File: src/rtl/traffic_pkg.sv
// Shared types and light encodings for the intersection phase controller.
// Lights are {R,Y,G}; lights_for maps a state to the {ns,ew} light pair.
package traffic_pkg;

  typedef enum logic [2:0] {
    NS_GREEN  = 3'd0,
    NS_YELLOW = 3'd1,
    ALL_RED1  = 3'd2,
    EW_GREEN  = 3'd3,
    EW_YELLOW = 3'd4,
    ALL_RED2  = 3'd5,
    FLASH     = 3'd6
  } state_t;

  localparam logic [2:0] L_RED = 3'b100;
  localparam logic [2:0] L_YEL = 3'b010;
  localparam logic [2:0] L_GRN = 3'b001;
  localparam logic [2:0] L_OFF = 3'b000;

  function automatic logic [5:0] lights_for(state_t s, logic flash_on);
    case (s)
      NS_GREEN:  return {L_GRN, L_RED};
      NS_YELLOW: return {L_YEL, L_RED};
      EW_GREEN:  return {L_RED, L_GRN};
      EW_YELLOW: return {L_RED, L_YEL};
      FLASH:     return flash_on ? {L_YEL, L_YEL} : {L_OFF, L_OFF};
      default:   return {L_RED, L_RED};
    endcase
  endfunction

endpackage

File: src/rtl/tick_gen.sv
// Prescaler producing a registered one-cycle strobe every CLK_FREQ cycles.
// enable=0 holds the count and suppresses the strobe.
module tick_gen #(
  parameter int CLK_FREQ = 12000000
) (
  input  logic clk,
  input  logic rst_n,
  input  logic enable,
  output logic tick
);

  localparam int CW = (CLK_FREQ > 1) ? $clog2(CLK_FREQ) : 1;
  localparam logic [CW-1:0] TERM = CW'(CLK_FREQ - 1);

  logic [CW-1:0] cnt_q, cnt_d;
  logic          tick_q, tick_d;

  always_comb begin
    cnt_d  = cnt_q;
    tick_d = 1'b0;
    if (enable) begin
      if (cnt_q == TERM) begin
        cnt_d  = '0;
        tick_d = 1'b1;
      end else begin
        cnt_d = cnt_q + 1'b1;
      end
    end
  end

  always_ff @(posedge clk or negedge rst_n) begin
    if (!rst_n) begin
      cnt_q  <= '0;
      tick_q <= 1'b0;
    end else begin
      cnt_q  <= cnt_d;
      tick_q <= tick_d;
    end
  end

  assign tick = tick_q;

endmodule

File: src/rtl/traffic_phase_ctrl.sv
// Two-direction intersection sequencer with per-direction countdowns,
// time-sharing one external binary-to-BCD converter between the two counts.
module traffic_phase_ctrl
  import traffic_pkg::*;
#(
  parameter int CLK_FREQ = 12000000,
  parameter int T_GREEN  = 30,
  parameter int T_YELLOW = 3,
  parameter int T_ALLRED = 2
) (
  input  logic       clk,
  input  logic       rst_n,
  input  logic       enable,
  input  logic       flash_mode,
  input  logic [7:0] bcd_in,
  output logic [7:0] bin_out,
  output logic [2:0] ns_light,
  output logic [2:0] ew_light,
  output logic [7:0] ns_bcd,
  output logic [7:0] ew_bcd,
  output logic       tick
);

  if (T_GREEN < 1 || T_GREEN > 99 || T_YELLOW < 1 || T_YELLOW > 99 ||
      T_ALLRED < 1 || T_ALLRED > 99 ||
      T_GREEN + T_YELLOW + 2 * T_ALLRED > 99) begin : g_bad_timing
    $error("traffic_phase_ctrl: phase durations out of range");
  end

  localparam logic [7:0] TG = 8'(T_GREEN);
  localparam logic [7:0] TY = 8'(T_YELLOW);
  localparam logic [7:0] TA = 8'(T_ALLRED);

  state_t     state_q, state_d, next_normal;
  logic [7:0] phase_q, phase_d, dur_next;
  logic       flash_on_q, flash_on_d;
  logic       sel_q;
  logic [2:0] ns_light_q, ns_light_d, ew_light_q, ew_light_d;
  logic [7:0] ns_bcd_q, ns_bcd_d, ew_bcd_q, ew_bcd_d;
  logic [7:0] ns_cnt, ew_cnt;
  logic       step;

  tick_gen #(.CLK_FREQ(CLK_FREQ)) u_tick_gen (
    .clk    (clk),
    .rst_n  (rst_n),
    .enable (enable),
    .tick   (tick)
  );

  assign step = tick & enable;

  always_comb begin
    case (state_q)
      NS_GREEN:  next_normal = NS_YELLOW;
      NS_YELLOW: next_normal = ALL_RED1;
      ALL_RED1:  next_normal = EW_GREEN;
      EW_GREEN:  next_normal = EW_YELLOW;
      EW_YELLOW: next_normal = ALL_RED2;
      default:   next_normal = NS_GREEN;
    endcase
    case (next_normal)
      NS_YELLOW, EW_YELLOW: dur_next = TY;
      ALL_RED1, ALL_RED2:   dur_next = TA;
      default:              dur_next = TG;
    endcase
  end

  // Flash requests override everything, including a same-cycle terminal count.
  always_comb begin
    state_d    = state_q;
    phase_d    = phase_q;
    flash_on_d = flash_on_q;
    if (flash_mode) begin
      state_d = FLASH;
      if (state_q != FLASH) flash_on_d = 1'b0;
      else if (step)        flash_on_d = ~flash_on_q;
    end else if (state_q == FLASH) begin
      state_d    = ALL_RED2;
      phase_d    = TA;
      flash_on_d = 1'b0;
    end else if (step) begin
      if (phase_q == 8'd1) begin
        state_d = next_normal;
        phase_d = dur_next;
      end else begin
        phase_d = phase_q - 8'd1;
      end
    end
    {ns_light_d, ew_light_d} = lights_for(state_d, flash_on_d);
  end

  always_comb begin
    ns_cnt = 8'd0;
    ew_cnt = 8'd0;
    case (state_q)
      NS_GREEN:  begin ns_cnt = phase_q;                ew_cnt = phase_q + TY + TA;      end
      NS_YELLOW: begin ns_cnt = phase_q;                ew_cnt = phase_q + TA;           end
      ALL_RED1:  begin ns_cnt = phase_q + TG + TY + TA; ew_cnt = phase_q;                end
      EW_GREEN:  begin ew_cnt = phase_q;                ns_cnt = phase_q + TY + TA;      end
      EW_YELLOW: begin ew_cnt = phase_q;                ns_cnt = phase_q + TA;           end
      ALL_RED2:  begin ew_cnt = phase_q + TG + TY + TA; ns_cnt = phase_q;                end
      default:   begin ns_cnt = 8'd0;                   ew_cnt = 8'd0;                   end
    endcase
  end

  assign bin_out  = sel_q ? ew_cnt : ns_cnt;
  assign ns_bcd_d = sel_q ? ns_bcd_q : bcd_in;
  assign ew_bcd_d = sel_q ? bcd_in : ew_bcd_q;

  always_ff @(posedge clk or negedge rst_n) begin
    if (!rst_n) begin
      state_q    <= NS_GREEN;
      phase_q    <= TG;
      flash_on_q <= 1'b0;
      sel_q      <= 1'b0;
      ns_light_q <= L_GRN;
      ew_light_q <= L_RED;
      ns_bcd_q   <= 8'h00;
      ew_bcd_q   <= 8'h00;
    end else begin
      state_q    <= state_d;
      phase_q    <= phase_d;
      flash_on_q <= flash_on_d;
      sel_q      <= ~sel_q;
      ns_light_q <= ns_light_d;
      ew_light_q <= ew_light_d;
      ns_bcd_q   <= ns_bcd_d;
      ew_bcd_q   <= ew_bcd_d;
    end
  end

  assign ns_light = ns_light_q;
  assign ew_light = ew_light_q;
  assign ns_bcd   = ns_bcd_q;
  assign ew_bcd   = ew_bcd_q;

endmodule

File: config.mk
export PLATFORM = ihp-sg13g2
export DESIGN_NAME = traffic_phase_ctrl
export DESIGN_NICKNAME = d
export VERILOG_FILES = /design/src/rtl/traffic_pkg.sv /design/src/rtl/tick_gen.sv /design/src/rtl/traffic_phase_ctrl.sv
export SDC_FILE = /design/constraint.sdc
export NUM_CORES = 1
export LEC_CHECK = 0
export ABC_AREA = 1
export BUFFER_PORTS_ARGS = -buffer_cell sg13g2_buf_2
export CAP_MARGIN = 5
export CORE_MARGIN = 22
export CORE_UTILIZATION = 30
export DETAILED_ROUTE_END_ITERATION = 7
export PLACE_DENSITY = 0.6
export SKIP_CTS_REPAIR_TIMING = 1
export SYNTH_ARGS = -nofsm -noshare
export SYNTH_HDL_FRONTEND = slang
export SYNTH_SLANG_ARGS = --single-unit
File: constraint.sdc
create_clock -name clk -period 1.64 [get_ports clk]
set_clock_uncertainty 0.2 [all_clocks]
set_input_delay 0.492 -clock clk [delete_from_list [all_inputs] [get_ports clk]]
set_output_delay 0.492 -clock clk [all_outputs]
set_load 0.01 [all_outputs]
==> Word level (Yosys, flattened, before mapping) <==
Cells that the tools add are included.
{ "op_classes": {"n_reduce_logical": 8, "eq_ne": 17, "n_addsub": 8, "bitwise": 4, "n_mux": 21} }
{ "op_table": {"columns": ["operator", "count"], "rows": [
  ["one-hot mux 8 bit (4 select lines)", 2],
  ["adder 8 x 2 -> 8 bit (second input constant)", 5],
  ["2-to-1 mux 8 bit", 4],
  ["one-hot mux 6 bit (5 select lines)", 1],
  ["adder 24 x 1 -> 24 bit (second input constant)", 1],
  ["== test 24 bit (second input constant)", 1],
  ["2-to-1 mux 24 bit", 1],
  ["== test 3 bit (second input constant)", 7],
  ["one-hot mux 3 bit (5 select lines)", 1],
  ["== test 3 x 2 -> 1 bit (second input constant)", 4],
  ["2-to-1 mux 3 bit", 4],
  ["one-hot mux 5 bit (2 select lines)", 1],
  ["== test 3 x 1 -> 1 bit (second input constant)", 3],
  ["adder 8 x 5 -> 8 bit (second input constant)", 1],
  ["== test 8 x 1 -> 1 bit (second input constant)", 1],
  ["subtractor 8 x 1 -> 8 bit (second input constant)", 1],
  ["zero test 3 bit", 2],
  ["2-to-1 mux 1 bit", 6],
  ["OR reduction 3 bit", 2],
  ["2-to-1 mux 5 bit", 1],
  ["OR reduction 2 bit", 2],
  ["inequality test 3 bit (second input constant)", 1],
  ["NOT 1 bit", 3],
  ["AND reduction 2 bit", 1],
  ["other kinds (2)", 2]
]} }
{ "totals": {"wordCells": 68, "output_inout_bits": 31, "register_bits": 60, "in_bits": 12} }

==> Logic depth before layout (Yosys ltp) <==
Gate-level depths: netlist (run 1).
{ "depth": {"ltp_word": 8, "mapped_depth": 11, "depth_no_buf": 11} }

==> By module <==
Synthesis (run 1) repeated with hierarchy kept, for this count alone.
{ "unflattened": {"cells_unflattened": 431, "hier_area_um2": 6393.7} }
{ "modules_own_cells": {"columns": ["mod", "seq_area_each_um2", "area_each_um2", "cells_each", "instances"], "rows": [
  ["traffic_phase_ctrl", 1714.6, 4296.3, 305, 1],
  ["tick_gen", 1224.7, 2097.4, 126, 1]
]} }

==> Worst setup path before layout (run 1) <==
Ideal clock, no wire load.
{ "synth_path": {"path_kind": "reg-to-output", "start": "reg phase_q[0]", "end": "out bin_out[7]", "arrival_time_ps": 1056, "path_buffers": 1, "path_stages_with_launch": 12, "slack_ps": -108, "t_required_ps": 948, "cell_sequence": "dfrbpq_1 buf_8 inv_4 o21ai_1 nand2_2 nor2_2 nand2_2 nor2_1 xnor2_1 nand2_1 nor2b_1 nor2_1"} }
{ "synth_via": {"elab_chain_cells": 5, "word_cells_on_any_way": 9, "classes_between": "add/sub (6); mux (3)"} }
{ "synth_rtl": {"columns": ["element", "line_no", "source"], "rows": [
  ["from (decl)", "traffic_phase_ctrl.sv:35", "logic [7:0] phase_q, phase_d, dur_next;"],
  ["from (signal assigned)", "traffic_phase_ctrl.sv:122", "phase_q <= phase_d;"],
  ["adder 8 x 5 -> 8 bit", "traffic_phase_ctrl.sv:98, traffic_phase_ctrl.sv:101", null],
  ["adder 8 x 2 -> 8 bit (2 in a row)", "traffic_phase_ctrl.sv:98, traffic_phase_ctrl.sv:101", null],
  ["one-hot mux 8 bit (4 select lines)", "traffic_phase_ctrl.sv:95", "case (state_q)"],
  ["2-to-1 mux 8 bit (*)", "traffic_phase_ctrl.sv:106", "assign bin_out = sel_q ? ew_cnt : ns_cnt;"],
  ["to (decl)", "traffic_phase_ctrl.sv:16", "output logic [7:0] bin_out,"]
]} }
Mark *: on every way between the ends. The rest lies on a longest branch, timed or not.

==> Worst setup path in the final report (run 1) <==
Ends and elaborated chain as after synthesis.

==> results.ini, run 1 <==
[final_layout]
final_nets=567
nFillCells=1247
areaGrowthSynthToFinish_pct=35.46
final_common_cell=buf_1
diodes=0
multi_input_area_um2=2879
final_cell_mix=buf_1, buf_2, dfrbpq_1, inv_1, nand2_1
drive_gt1_share_pct=26.93
fin_area_um2=8226
fin_cells=557
ff_latch_area_um2=2950
fin_util_pct=41.40

[sta]
fin_ws_ns=-0.3900
tightest_slew_ns=0.2191
slew_violations=0
fmax_mhz=492.6
min_period_ns=2.030
fin_setup_tns_ns=-2.601
setup_viol=8
rsz0062_at_grt=yes
worst_slew_margin_rel_pct=91.26
drv_fanout=1
finalHoldViolCount=0
finalCritPeriodShare_pct=123.8

[global_route]
grt_first_pass_wirelength_um=19500
track_usage_pct=4.978
antenna_found_initial=0
grt_max_degree=17
grt_pass1_vias=3192
grt-ovfl-total=0

[floorplan]
dieWidth_um=186.3
core_area_um2=19870
rows=37
die-area_um2=34700
die_y_um=186.3
start_util_pct=30.56
io_pins=43
tapCellCount=0

[synthesis]
ys_ff_latch=60
synth.avg_cell_area_um2=15.41
ys_types=29
syn-instance-count=394
yosysWarnings=1
synth_area_um2=6073
mappedNetlistNets=406
ys_seq_area_share_pct=48.41

[setup_path]
worstPathRequired_ns=0.95
r2r-start=state_q[2]$_DFF_PN0_
setup.worst_path.start_class=register
crit_type=reg -> out
cp_max_fo=4
cp.arrival_ns=1.34
end_kind=output pin
crit_start=phase_q[0]$_DFFE_PN0P_

[min_path]
hold_start=u_tick_gen.cnt_q[17]$_DFFE_PN0P_
hold_class=reg -> reg

[detailed_routing]
ant_nets=0
metal3WireLength_um=5848
drt-pass1-iter-count=4
vias_per_cell=5.645
drt-metal2-wl_um=6393
metal4WireLength_um=309
drt_iter0_drc=153
vias=3144
wire_per_inst_um=22.53
drc=0
drt_wl_total_um=12550

[clock_tree]
tritoncts=built
cts_root_buf=buf_8
clock_sinks=60
path_clk_slew_ns=0.03
htreeDepth=4
cts_buffers=17
clock_path_buffers=2
clk_latency_ns=0.29

[place]
io_buffers=42
placed_cells=523
dpl.hpwl_um=9681
place_area_um2=7185
place.gp.congestion=0.4920

[status]
status=complete, but fails checks
violations=fanout limit, setup timing

[run]
maxCapViolations=0

[power_and_ir_drop]
p_leak_nw=781.0
ir_drop_uv=12730
p_per_area_nw_per_um2=535.4

## metal layers
metal	GRT usage, %	part of all wire (%)	vias up
Metal2	11.54	51	1401
Metal4	0.2116	2.5	0
Metal5	0	0	-
Metal3	8.510	47	60
Metal1	-	-	1683
## report_power, final
part,internal (mW),switching (mW),total (mW)
sequential,2.08,0.0613,2.14
combinational,0.121,0.137,0.259
clock,1.46,0.544,2.01
total,3.66,0.742,4.40
## cell type report
cell class / count / area share, %
flip-flops and latches: 60 / 35.86
multi-input cells: 278 / 35.00
repair buffers: 149 / 16.14
clock buffers: 17 / 9.109
inverters: 49 / 3.617
clock inverters: 4 / 0.2647
## final timing paths
path	slack [ns]	end	cells after the start
min	0.09	u_tick_gen.cnt_q[17]$_DFFE_PN0P_	2
min in group asynchronous	0.25	ns_light[2]$_DFF_PN0_	1
max reg2reg	0.09	ew_light[2]$_DFF_PN1_	13
max	-0.39	bin_out[7]	11
min reg2reg	0.09	u_tick_gen.cnt_q[17]$_DFFE_PN0P_	2
max in group asynchronous	0.64	u_tick_gen.cnt_q[6]$_DFFE_PN0P_	3
## cells by family (layout without fill, tap and decap cells)
family / count (synthesis) / count (layout) / synth area share, %
muxes: 14 / 14 / 4.183
and+or+nand+nor: 167 / 167 / 23.28
xor gates and xnor gates: 26 / 26 / 6.215
buffers and inverters: 56 / 219 / 5.976
DFF: 60 / 60 / 48.41
AOI/OAI and AO/OA: 71 / 71 / 11.94
## cells in the mapped netlist
cell,count,area (um^2)
a21oi_2,1,14.52
xor2_1,2,29.03
a21o_1,4,50.80
buf_8,2,47.17
nand2b_1,3,27.22
nor2_1,47,341.1
nand3_1,19,172.4
nand4_1,2,21.77
inv_1,44,239.5
xnor2_1,24,348.4
a21oi_1,25,226.8
a221oi_1,7,101.6
nor4_1,4,43.55
nor2_2,8,87.09
nor3_2,2,32.66
o21ai_1,21,190.5
inv_4,1,10.89
dfrbpq_1,60,2939
nor4_2,1,21.77
a22oi_1,13,141.0
nand2_1,48,348.4
nor3_1,10,90.72
and2_1,5,45.36
inv_2,4,29.03
mux2_1,14,254.0
buf_1,5,36.29
nor2b_2,1,12.70
nor2b_1,9,81.65
nand2_2,8,87.09
## registers in the layout, indices dropped and copies added, names as in the netlist
register / count
u_tick_gen.cnt_q: 24
ew_bcd: 8
ns_bcd: 8
phase_q: 8
ew_light: 3
ns_light: 3
state_q: 3
flash_on_q: 1
sel_q: 1
u_tick_gen.tick: 1
## stage by stage
step	setup WS (ns)	total power, mW	hold WS (ns)
floorplan	-0.08698	2.282	0.06450
global route	-0.4954	4.532	0.1041
finish	-0.3900	4.405	0.09004
CTS	-0.4632	4.434	0.08955
global placement	-0.1268	2.396	0.07964
detailed placement	-0.1403	2.403	0.07838
## critical path, cell delays in order (launching register included)
cell	delay (ns)
dfrbpq_2	0.22
inv_8	0.03
o21ai_1	0.13
nand2_2	0.09
nor2_2	0.07
nand2_2	0.07
nor2_2	0.06
xnor2_1	0.10
nand2_1	0.07
nor2b_1	0.08
nor2_2	0.05
buf_2	0.08
(Power assumes the default switching activity.)
==> run 2, diff against run 1 <==
--- a/constraint.sdc
+++ b/constraint.sdc
@@ -4,2 +4,2 @@
 set_output_delay 0.492 -clock clk [all_outputs]
-set_load 0.01 [all_outputs]
+set_load 0.1 [all_outputs]
==> results.ini, run 2 (synthesized netlist as in run 1, its figures left out) <==
[sta]
finalCritPeriodShare_pct=127.2
fin_ws_ns=-0.4463
drv_fanout=1
tightest_slew_ns=0.2377
worst_slew_margin_rel_pct=90.52
finalHoldViolCount=0
min_period_ns=2.086
rsz0062_at_grt=yes
hold_ws_ns=0.09235
fmax_mhz=479.3
setup_viol=8
slew_violations=0

[power_and_ir_drop]
sequentialPowerShare_pct=46.0
ir_drop_uv=9254
clkPwrFrac_pct=45.2
internal-power_mw=3.777
p_leak_nw=766.4
swShare_pct=18.92
p_sw_mw=0.8817
combPwrFrac_pct=8.8
p_per_area_nw_per_um2=537.6

[final_layout]
regMostFlops=u_tick_gen.cnt_q
final_common_cell=buf_1
ff_latch_area_um2=2950
drive_gt1_share_pct=27.12
final_cell_mix=buf_1, buf_2, dfrbpq_1, nand2_1, inv_1
nFillCells=1218
areaGrowthSynthToFinish_pct=42.72
final_nets=578
largest_register_ffs=24
diodes=0
fin_area_um2=8667
multi_input_area_um2=2874

[run]
maxCapViolations=0

[setup_path]
regToRegSetupSlack_ns=0.10
end_kind=output pin
cp_slowest_stage_delay_ns=0.19
crit_chain=inv_4 > o21ai_1 > nand2_2 > nor2_2 > nand2_2 > nor2_2 > xnor2_1 > nand2_1 > nor2b_2 > nor2_2 > buf_16
cp_common_cell=nor2_2
cpMaxStageDelayCell=dfrbpq_2
crit_type=reg -> out
regToRegEndpoint=ew_light[2]$_DFF_PN1_
path_buf_inv=2
r2r-start=phase_q[1]$_DFFE_PN1P_
crit_start=phase_q[0]$_DFFE_PN0P_
reg2regPathDepth=11
setup.worst_path.start_class=register
crit_family=simple AND/OR/NAND/NOR gates
cp_num_cells=11
worstSetupEndpoint=bin_out[7]
cp.arrival_ns=1.39
worstPathRequired_ns=0.95
cp_max_fo=2

[global_route]
grt_max_degree=17
track_usage_pct=5.205
grt_first_pass_wirelength_um=20350
antenna_found_initial=0
grt-ovfl-total=0
grt_pass1_vias=3339

[detailed_routing]
vias=3216
drt_iter0_drc=109
drt_wl_total_um=12840
drc=0
vias_per_cell=5.554
wire_per_inst_um=22.18
drt-pass1-iter-count=4
ant_nets=0

[floorplan]
die_y_um=186.3
io_pins=43
die-area_um2=34700
rows=37
core_area_um2=19870
dieWidth_um=186.3
tapCellCount=0
start_util_pct=30.56

[clock_tree]
cts_root_buf=buf_8
clk_latency_ns=0.29
clock_sinks=60
htreeDepth=4
clock_path_buffers=2
tritoncts=built
cts_buffers=17
path_clk_slew_ns=0.03

[place]
place.gp.congestion=0.4799
place_area_um2=7566
io_buffers=42
dpl.hpwl_um=9787

[status]
status=complete, but fails checks
violations=fanout limit, setup timing

[min_path]
hold_class=reg -> reg

run 2: changes by cell type in the layout (fill, tap and decap cells not counted), moves of 2 or more:
| cell | delta |
|---|---|
| a21oi_2 | +2 |
| inv_1 | -4 |
| nand2_2 | -5 |
| buf_16 | +8 |
| buf_2 | -4 |
| nand2_1 | +5 |
| a21oi_1 | -2 |
| buf_1 | +17 |
| buf_4 | +3 |
| nor2b_1 | -2 |
| nor2b_2 | +2 |
| inv_2 | +4 |
| buf_8 | -2 |
run 2: cell type report:
| type | instances | share of cell area (%) |
|---|---|---|
| timing repair buffer | 160 | 19.55 |
| clock inverter | 4 | 0.2512 |
| multi-input combinational | 278 | 33.16 |
| sequential | 60 | 34.04 |
| clock buffer | 28 | 9.567 |
| inverter | 49 | 3.433 |
run 2: worst register-to-register path, delay by kind of cell (launching register included):
family / cells / stage delay (ns)
DFF: 1 / 0.20
buffers and inverters: 2 / 0.19
AOI/OAI and AO/OA: 1 / 0.10
and+or+nand+nor: 8 / 0.73
run 2: power groups by stage:
stage          clock network [mW]  logic (mW)  registers [mW]
6_report                     2.11       0.410            2.14
5_1_grt                      2.20       0.440            2.15
4_1_cts                      2.14       0.410            2.14
3_3_place_gp                    0       0.399            2.15
2_1_floorplan                   0       0.176            2.22
3_5_place_dp                    0       0.407            2.16
run 2: per-layer routing:
layer	GRT usage (%)	wire length, um	vias to the layer above
Metal1	-	-	1713
Metal5	0	0	-
Metal2	13.51	7213	1435
Metal3	7.882	5286	68
Metal4	0.1058	340	0
run 2: metrics by stage:
step	setup slack [ns]	util [%]	cells	total power [mW]	setup TNS, ns
3_3_place_gp	-0.1549	38.08	533	2.551	-0.8305
5_1_grt	-0.6046	43.62	579	4.791	-4.020
2_1_floorplan	-0.3643	-	394	2.394	-2.091
6_report	-0.4463	43.62	579	4.660	-3.046
4_1_cts	-0.4747	42.36	565	4.690	-3.477
3_5_place_dp	-0.1452	38.08	533	2.563	-0.9707
run 2: worst min-delay path by stage:
stage | startpoint | endpoint | slack [ns] | cells past startpoint
after floorplan | u_tick_gen.cnt_q[17]$_DFFE_PN0P_ | u_tick_gen.cnt_q[17]$_DFFE_PN0P_ | 0.06 | 2
after global placement | u_tick_gen.cnt_q[17]$_DFFE_PN0P_ | u_tick_gen.cnt_q[17]$_DFFE_PN0P_ | 0.07 | 2
after detailed placement | u_tick_gen.cnt_q[12]$_DFFE_PN0P_ | u_tick_gen.cnt_q[12]$_DFFE_PN0P_ | 0.08 | 2
after CTS | u_tick_gen.cnt_q[17]$_DFFE_PN0P_ | u_tick_gen.cnt_q[17]$_DFFE_PN0P_ | 0.09 | 2
after global routing | u_tick_gen.cnt_q[2]$_DFFE_PN0P_ | u_tick_gen.cnt_q[2]$_DFFE_PN0P_ | 0.12 | 1
final | u_tick_gen.cnt_q[17]$_DFFE_PN0P_ | u_tick_gen.cnt_q[17]$_DFFE_PN0P_ | 0.09 | 2
==> run 3, diff against run 2 <==
- PLACE_DENSITY: 0.6 -> 0.57
==> results.ini, run 3 (synthesized netlist as in run 1, its figures left out) <==
[run]
maxCapViolations=0

[floorplan]
die-area_um2=34700
core_area_um2=19870
dieWidth_um=186.3
rows=37
tapCellCount=0
die_y_um=186.3
start_util_pct=30.56
io_pins=43

[sta]
tightest_slew_ns=0.2295
rsz0062_at_grt=yes
slew_violations=0
min_period_ns=2.129
drv_fanout=1
worst_slew_margin_rel_pct=90.85
setup_viol=8
fmax_mhz=469.7
finalCritPeriodShare_pct=129.8
finalHoldViolCount=0
fin_ws_ns=-0.4891

[place]
placed_cells=518
place.gp.congestion=0.4796
dpl.hpwl_um=9626
dpl_worst_slack_ns=-0.2108
io_buffers=42

[final_layout]
final_nets=568
diodes=0
largest_register_ffs=24
areaGrowthSynthToFinish_pct=39.53
final_common_cell=buf_1
fin_cells=558
nFillCells=1227
drive_gt1_share_pct=25.99
regMostFlops=u_tick_gen.cnt_q
final_cell_mix=buf_1, dfrbpq_1, buf_2, inv_1, nand2_1

[detailed_routing]
vias_per_cell=5.661
metal4WireLength_um=224
drt-metal2-wl_um=7005
metal3WireLength_um=5210
drt_iter0_drc=120
ant_nets=0
vias=3159
drt_wl_total_um=12440
wire_per_inst_um=22.29
drc=0
drt-pass1-iter-count=4

[setup_path]
cp.arrival_ns=1.44
cpMaxStageDelayCell=dfrbpq_2
crit_chain=inv_4 > o21ai_1 > nand2_2 > nor2_2 > nand2_2 > nor2_2 > xnor2_1 > nand2_1 > nor2b_1 > nor2_2 > buf_16
crit_family=simple AND/OR/NAND/NOR gates
regToRegEndpoint=ns_light[1]$_DFF_PN0_
crit_type=reg -> out
cp_slowest_stage_delay_ns=0.20
regToRegSetupSlack_ns=0.09
cp_max_fo=4
crit_start=phase_q[0]$_DFFE_PN0P_
worstPathRequired_ns=0.95
path_buf_inv=2
setup.worst_path.start_class=register
r2r-start=phase_q[1]$_DFFE_PN1P_
reg2regPathDepth=11
cp_common_cell=nor2_2
end_kind=output pin

[power_and_ir_drop]
ir_drop_uv=8474
power.total_mw=4.558
p_leak_nw=774.6
p_per_area_nw_per_um2=537.9

[clock_tree]
path_clk_slew_ns=0.03
tritoncts=built
clk_latency_ns=0.29
clock_sinks=60
htreeDepth=4
cts_root_buf=buf_8
clock_path_buffers=2
cts_buffers=17

[min_path]
hold_depth=2
whs_endpoint=u_tick_gen.cnt_q[12]$_DFFE_PN0P_
hold_class=reg -> reg
hold_start=u_tick_gen.cnt_q[12]$_DFFE_PN0P_

[status]
status=complete, but fails checks
violations=fanout limit, setup timing

[global_route]
track_usage_pct=4.961
antenna_found_initial=0
grt_pass1_vias=3177
grt_max_degree=17
grt_first_pass_wirelength_um=19320
grt-ovfl-total=0

## run 3: worst max-delay path by stage
stage,endpoint,slack [ns],cells after the start
finish,bin_out[7],-0.49,11
global placement,bin_out[7],-0.16,11
detailed placement,bin_out[7],-0.21,11
floorplan,bin_out[0],-0.36,8
global route,bin_out[7],-0.65,11
CTS,bin_out[7],-0.54,11
## run 3: through the flow
| stage | utilization (%) | TNS [ns] | instance area [um^2] | hold WS [ns] |
|---|---|---|---|---|
| 2_1_floorplan | - | -2.091 | 6142 | 0.06450 |
| 3_3_place_gp | 37.65 | -0.5909 | 7481 | 0.07457 |
| 3_5_place_dp | 37.65 | -0.8928 | 7481 | 0.08040 |
| 4_1_cts | 41.53 | -3.364 | 8252 | 0.08763 |
| 5_1_grt | 42.64 | -4.098 | 8473 | 0.1034 |
| 6_report | 42.64 | -3.198 | 8473 | 0.08443 |
## run 3: area by class of cell
class / instances / area (um^2) / share of cell area, %
sequential: 60 / 2957 / 34.90
multi-input combinational: 278 / 2870 / 33.88
timing repair buffer: 150 / 1586 / 18.72
clock buffer: 17 / 749.3 / 8.844
inverter: 49 / 288.5 / 3.405
clock inverter: 4 / 21.77 / 0.2570
## run 3: report_power, final
part           switching, mW  internal (mW)
combinational          0.252          0.163
clock                  0.532           1.46
sequential            0.0624           2.09
## run 3: worst reg2reg max path, stage by stage (launching register included)
cell and delay, ns:
dfrbpq_2 0.20, buf_1 0.11, nand2_2 0.07, buf_1 0.08, nor2_2 0.06, and2_2 0.13, nand2_2 0.08, nand3_1 0.06
o21ai_1 0.13, inv_1 0.08, nand2_1 0.08, o21ai_1 0.13
## run 3: metal layers
metal   vias to the layer above  global-route usage, %  part of all wire, %
Metal5                        -                      0                    0
Metal4                        0                0.03967                  1.8
Metal3                       46                  7.689                   42
Metal2                     1432                  12.71                   56
Metal1                     1681                      -                    -
